<file path="src/rtl/booth_accum.sv">
// Sequential radix-4 Booth accumulator: sums 16 pre-encoded partial products into a 64-bit signed product.
// Optional build macro BOOTH_ACCUM_EARLY_EXIT_EN finishes as soon as every remaining group is NOTHING.
module booth_accum (
    input  logic        clock,
    input  logic        reset,
    input  logic        start,
    input  logic [31:0] multiplicand,
    input  logic [15:0] SHIFT,
    input  logic [15:0] SUB,
    input  logic [15:0] NOTHING,
    output logic [31:0] result,
    output logic        data_exception,
    output logic        data_resultRDY
);

    localparam int unsigned MW = 32;
    localparam int unsigned GN = 16;
    localparam int unsigned AW = 64;
    localparam int unsigned PW = MW + 2;
    localparam int unsigned IW = 4;

    typedef enum logic [1:0] {IDLE, BUSY, DONE} state_t;

    state_t          state_q, state_d;
    logic [MW-1:0]   mcand_q, mcand_d;
    logic [GN-1:0]   shift_q, shift_d;
    logic [GN-1:0]   sub_q, sub_d;
    logic [GN-1:0]   nothing_q, nothing_d;
    logic [AW-1:0]   acc_q, acc_d;
    logic [IW-1:0]   idx_q, idx_d;
    logic [MW-1:0]   result_q, result_d;
    logic            exc_q, exc_d;
    logic            rdy_q, rdy_d;

    logic [PW-1:0]   mag_c, pp_c;
    logic [AW-1:0]   pp_ext_c, acc_sum_c;
    logic            last_c;

    // Partial product of the current group, weighted by 4^idx and added to the accumulator
    always_comb begin
        mag_c = shift_q[idx_q] ? {mcand_q[MW-1], mcand_q, 1'b0}
                               : {{2{mcand_q[MW-1]}}, mcand_q};
        if (nothing_q[idx_q]) begin
            pp_c = '0;
        end else if (sub_q[idx_q]) begin
            pp_c = PW'(~mag_c + PW'(1));
        end else begin
            pp_c = mag_c;
        end
        pp_ext_c  = {{(AW-PW){pp_c[PW-1]}}, pp_c} << {idx_q, 1'b0};
        acc_sum_c = acc_q + pp_ext_c;
    end

`ifdef BOOTH_ACCUM_EARLY_EXIT_EN
    // Done once no group above the current one contributes anything
    always_comb begin
        last_c = 1'b1;
        for (int unsigned j = 0; j < GN; j++) begin
            if ((j > 32'(idx_q)) && !nothing_q[IW'(j)]) begin
                last_c = 1'b0;
            end
        end
    end
`else
    always_comb begin
        last_c = (idx_q == IW'(GN - 1));
    end
`endif

    always_comb begin
        state_d   = state_q;
        mcand_d   = mcand_q;
        shift_d   = shift_q;
        sub_d     = sub_q;
        nothing_d = nothing_q;
        acc_d     = acc_q;
        idx_d     = idx_q;
        result_d  = result_q;
        exc_d     = exc_q;
        rdy_d     = 1'b0;
        case (state_q)
            IDLE: begin
                if (start) begin
                    mcand_d   = multiplicand;
                    shift_d   = SHIFT;
                    sub_d     = SUB;
                    nothing_d = NOTHING;
                    acc_d     = '0;
                    idx_d     = '0;
                    state_d   = BUSY;
                end
            end
            BUSY: begin
                acc_d = acc_sum_c;
                idx_d = idx_q + IW'(1);
                if (last_c) begin
                    state_d  = DONE;
                    result_d = acc_sum_c[MW-1:0];
                    // Product fits in 32 signed bits only if bits [63:31] are a pure sign extension
                    exc_d    = !((&acc_sum_c[AW-1:MW-1]) || !(|acc_sum_c[AW-1:MW-1]));
                    rdy_d    = 1'b1;
                end
            end
            DONE: begin
                state_d = IDLE;
            end
            default: begin
                state_d = IDLE;
            end
        endcase
    end

    always_ff @(posedge clock) begin
        if (reset) begin
            state_q   <= IDLE;
            mcand_q   <= '0;
            shift_q   <= '0;
            sub_q     <= '0;
            nothing_q <= '0;
            acc_q     <= '0;
            idx_q     <= '0;
            result_q  <= '0;
            exc_q     <= 1'b0;
            rdy_q     <= 1'b0;
        end else begin
            state_q   <= state_d;
            mcand_q   <= mcand_d;
            shift_q   <= shift_d;
            sub_q     <= sub_d;
            nothing_q <= nothing_d;
            acc_q     <= acc_d;
            idx_q     <= idx_d;
            result_q  <= result_d;
            exc_q     <= exc_d;
            rdy_q     <= rdy_d;
        end
    end

    assign result         = result_q;
    assign data_exception = exc_q;
    assign data_resultRDY = rdy_q;

endmodule

</file>
<file path="config.mk">
export PLATFORM = asap7
export DESIGN_NAME = booth_accum
export DESIGN_NICKNAME = d
export VERILOG_FILES = /design/src/rtl/booth_accum.sv
export SDC_FILE = /design/constraint.sdc
export NUM_CORES = 1
export LEC_CHECK = 0
export ABC_AREA = 1
export ABC_CLOCK_PERIOD_IN_PS = 1338
export BUFFER_PORTS_ARGS = -buffer_cell BUFx2_ASAP7_75t_R
export CAP_MARGIN = 20
export CORE_UTILIZATION = 30
export CORNER = WC
export CTS_BUF_LIST = BUFx8_ASAP7_75t_R
export CTS_CLUSTER_SIZE = 30
export DETAILED_ROUTE_END_ITERATION = 10
export GPL_TIMING_DRIVEN = 0
export PLACE_DENSITY_LB_ADDON = 0.25
export SYNTH_ARGS = -nofsm -noshare
export SYNTH_HDL_FRONTEND = slang
export SYNTH_SLANG_ARGS = --single-unit
export TNS_END_PERCENT = 50
</file>
<file path="constraint.sdc">
# times in ps, capacitances in fF
create_clock -name clock -period 1338 [get_ports clock]
set_input_delay 66.9 -clock clock [delete_from_list [all_inputs] [get_ports clock]]
set_output_delay 66.9 -clock clock [all_outputs]
set_load 2 [all_outputs]
</file>
==> flow_summary.json <==
{
  "status": "complete, but fails checks",
  "violations": "setup timing",
  "final_nets": 3717,
  "core.rowCount": 127,
  "worstSetupPathType": "reg2reg",
  "wirelength_mm": 10.4,
  "grt_pass1_wl_mm": 14.9,
  "cts.htree.levels": 4,
  "dieWidth_um": 36.4,
  "synth_flop_cell": "DFFHQNx1",
  "cts_sinks": 184,
  "io_pins": 117,
  "hold_path.class": "in2reg",
  "clock_latency_ps": 113,
  "gp_congestion": 0.610,
  "power_density_nw_per_um2": 1860,
  "fmax_mhz": 724,
  "synth_fp_nets": 3401,
  "stdcell_area_um2": 400,
  "slowest_stage": "DFFHQNx1",
  "cts.clk_slew.worst_paths_ps": 34,
  "finalMaxSlewViolations": 0,
  "maxCapViolations": 0,
  "syn_area_per_cell_um2": 0.107,
  "numPortBuffers": 116,
  "grt_pass1_vias": 24598,
  "cts_tree": "done",
  "setup_tns_ps": -43.9,
  "die_area_um2": 1330,
  "netlist_area_um2": 355,
  "async_flop_share": 0,
  "core-area_um2": 1180,
  "slowest_delay_ps": 84,
  "dp_hpwl_mm": 8.96,
  "cp-end-kind": "register",
  "cts_made_buffers": 17,
  "place_ws_ps": -166,
  "fill_cells": 5983,
  "vias_per_cell": 7.17,
  "peakVddDrop_mv": 0.634,
  "start_kind": "register",
  "first_pass_iters": 4,
  "ant_nets": 0,
  "syn_to_final_growth_pct": 12.6,
  "tightest_slew_ps": 143,
  "finalSetupViolations": 1,
  "wl_per_cell_um": 2.62,
  "required_ps": 1421,
  "synth.distinct_cells": 43,
  "skew_ps": 17.5,
  "initialDrtViolationCount": 360,
  "grtUsageTotal": 0.0936,
  "synthCells": 3316,
  "period_share": 1.03,
  "yosys_warnings": 1,
  "arrival_ps": 1465,
  "setup_ws_ps": -43.9,
  "antennaDiodeCount": 0,
  "rsz0062_at_grt": "true",
  "grt_max_degree": 22,
  "ys_seq_elements": 184,
  "max-slew-margin-rel": 0.554,
  "grt_overflow": 0,
  "p_leak_uw": 4.90,
  "hold_viol_final": 0,
  "ys_seq_area_frac": 0.151,
  "start_util": 0.302,
  "drive_gt1_frac": 0.291,
  "drc_errors": 0,
  "cts_max_path_buffers": 2,
  "cp_common_cell": "OAI21x1",
  "period_minus_slack_ps": 1382,
  "dieHeight_um": 36.4,
  "cts.root.buffer_cell": "BUFx8",
  "via_count": 28428,
  "postPlaceCellArea_um2": 373,
  "cp_max_fo": 10
}
-- Yosys cell counts, types with 2 or more instances --
cell | number | share of area
AND2x4 | 3 | 0.0012
AOI21x1 | 393 | 0.13
FAx1 | 2 | 0.0011
OA211x2 | 55 | 0.018
NAND3x2 | 3 | 0.0025
XOR2x2 | 72 | 0.033
INVx2 | 20 | 0.0033
NOR2x2 | 15 | 0.0062
BUFx2 | 142 | 0.029
INVx1 | 490 | 0.060
BUFx3 | 24 | 0.0059
XNOR2x2 | 10 | 0.0045
AND2x2 | 175 | 0.043
NOR3x1 | 36 | 0.016
NAND2x1 | 404 | 0.10
AO21x1 | 162 | 0.040
OR2x2 | 15 | 0.0037
AND3x1 | 19 | 0.0047
OA21x2 | 35 | 0.010
BUFx4 | 12 | 0.0034
AO32x1 | 13 | 0.0043
BUFx12f | 3 | 0.0022
AO21x2 | 3 | 0.00086
BUFx5 | 6 | 0.0020
AOI211x1 | 21 | 0.010
NAND3x1 | 106 | 0.048
DFFHQNx1 | 184 | 0.15
NOR2x1 | 359 | 0.088
OAI21x1 | 460 | 0.15
OR3x1 | 8 | 0.0020
AND4x1 | 2 | 0.00057
INVx4 | 3 | 0.00074
MAJx2 | 3 | 0.0011
NAND2x2 | 35 | 0.014
BUFx4f | 6 | 0.0020
BUFx6f | 10 | 0.0041
-- critical path, delay by kind of cell (launching register included) --
kind	cells	cell delay, ps
buffers and inverters	8	302
adder cells (fa/ha/maj)	2	82
XOR/XNOR	1	57
flip-flops	1	84
AND/OR/NAND/NOR	17	538
AO/OA/AOI/OAI	9	277
-- where the power goes --
part / total [uW] / switching [uW] / internal, uW
Combinational: 486 / 301 / 181
Clock: 106 / 62.8 / 43.1
Sequential: 150 / 8.63 / 141
-- routing by layer --
layer | track usage | wire length [um] | up-vias
M2 | 0.229 | 4400 | 15872
M6 | 0 | 0 | 0
M1 | - | - | 11301
M3 | 0.192 | 5140 | 1133
M5 | 0.0111 | 146 | 0
M7 | 0 | 0 | -
M4 | 0.0196 | 690 | 122
-- registers in the layout, summed over array words and instances (netlist names) --
signal,cells
acc_q,64
mcand_q,32
result,32
nothing_q,16
shift_q,16
sub_q,16
idx_q,4
state_q,2
data_exception,1
data_resultRDY,1
-- placed cells by master (no fill, tap or decap), types with 34 or more instances in the layout --
cell type,n
INVx1,475
OAI21x1,460
AOI21x1,393
BUFx2,385
NAND2x1,364
NOR2x1,336
DFFHQNx1,184
AND2x2,175
AO21x1,161
NAND3x1,106
NAND2x2,75
XOR2x2,72
OA211x2,55
BUFx3,50
BUFx6f,38
NOR2x2,38
NOR3x1,36
OA21x2,35
INVx2,34
-- cell type report --
class,instances,area (um^2),share of cell area
Clock inverter,15,4.52,0.0113
Timing Repair Buffer,297,23.4,0.0586
Buffer,203,18.1,0.0452
Sequential cell,184,53.7,0.134
Tap cell,318,9.27,0.0232
Multi-Input combinational cell,2415,265,0.662
Clock buffer,17,2.97,0.00743
Inverter,514,23.2,0.0581
-- what timing repair did --
action,in CTS,in global routing
hold buffers,1,6
pin swaps,89,130
cloned,1,1
endpoints found under the setup margin,30,23
setup buffers,83,89
hold endpoints to repair,2,6
gates resized for setup,70,49
-- final timing paths --
check / start / to / slack, ps / cells past startpoint
max reg2reg: idx_q[0]$_SDFFE_PP0P_ / data_exception$_SDFFE_PP0P_ / -44 / 37
max: idx_q[0]$_SDFFE_PP0P_ / data_exception$_SDFFE_PP0P_ / -44 / 37
min: SUB[0] / sub_q[0]$_SDFFE_PP0P_ / 10 / 3
min reg2reg: result[26]$_SDFFE_PP0P_ / result[26]$_SDFFE_PP0P_ / 98 / 2
-- cell families after synthesis --
family,after synthesis,share of synthesized area
fa+ha+maj,5,0.00226
flops,184,0.151
xor+xnor,82,0.0370
simple gates,1182,0.331
buf+inv,717,0.114
compound gates,1146,0.365
-- stage by stage --
stage / hold WS [ps] / utilization / total power, uW / instances
2_1_floorplan: 80.1 / - / 531 / 3316
3_3_place_gp: 98.6 / 0.317 / 597 / 3750
3_5_place_dp: 98.3 / 0.317 / 598 / 3750
4_1_cts: 3.01 / 0.331 / 723 / 3867
5_1_grt: 0.0364 / 0.340 / 771 / 3963
6_report: 10.3 / 0.340 / 742 / 3963
Note: power is estimated with default switching activity, not from simulation.
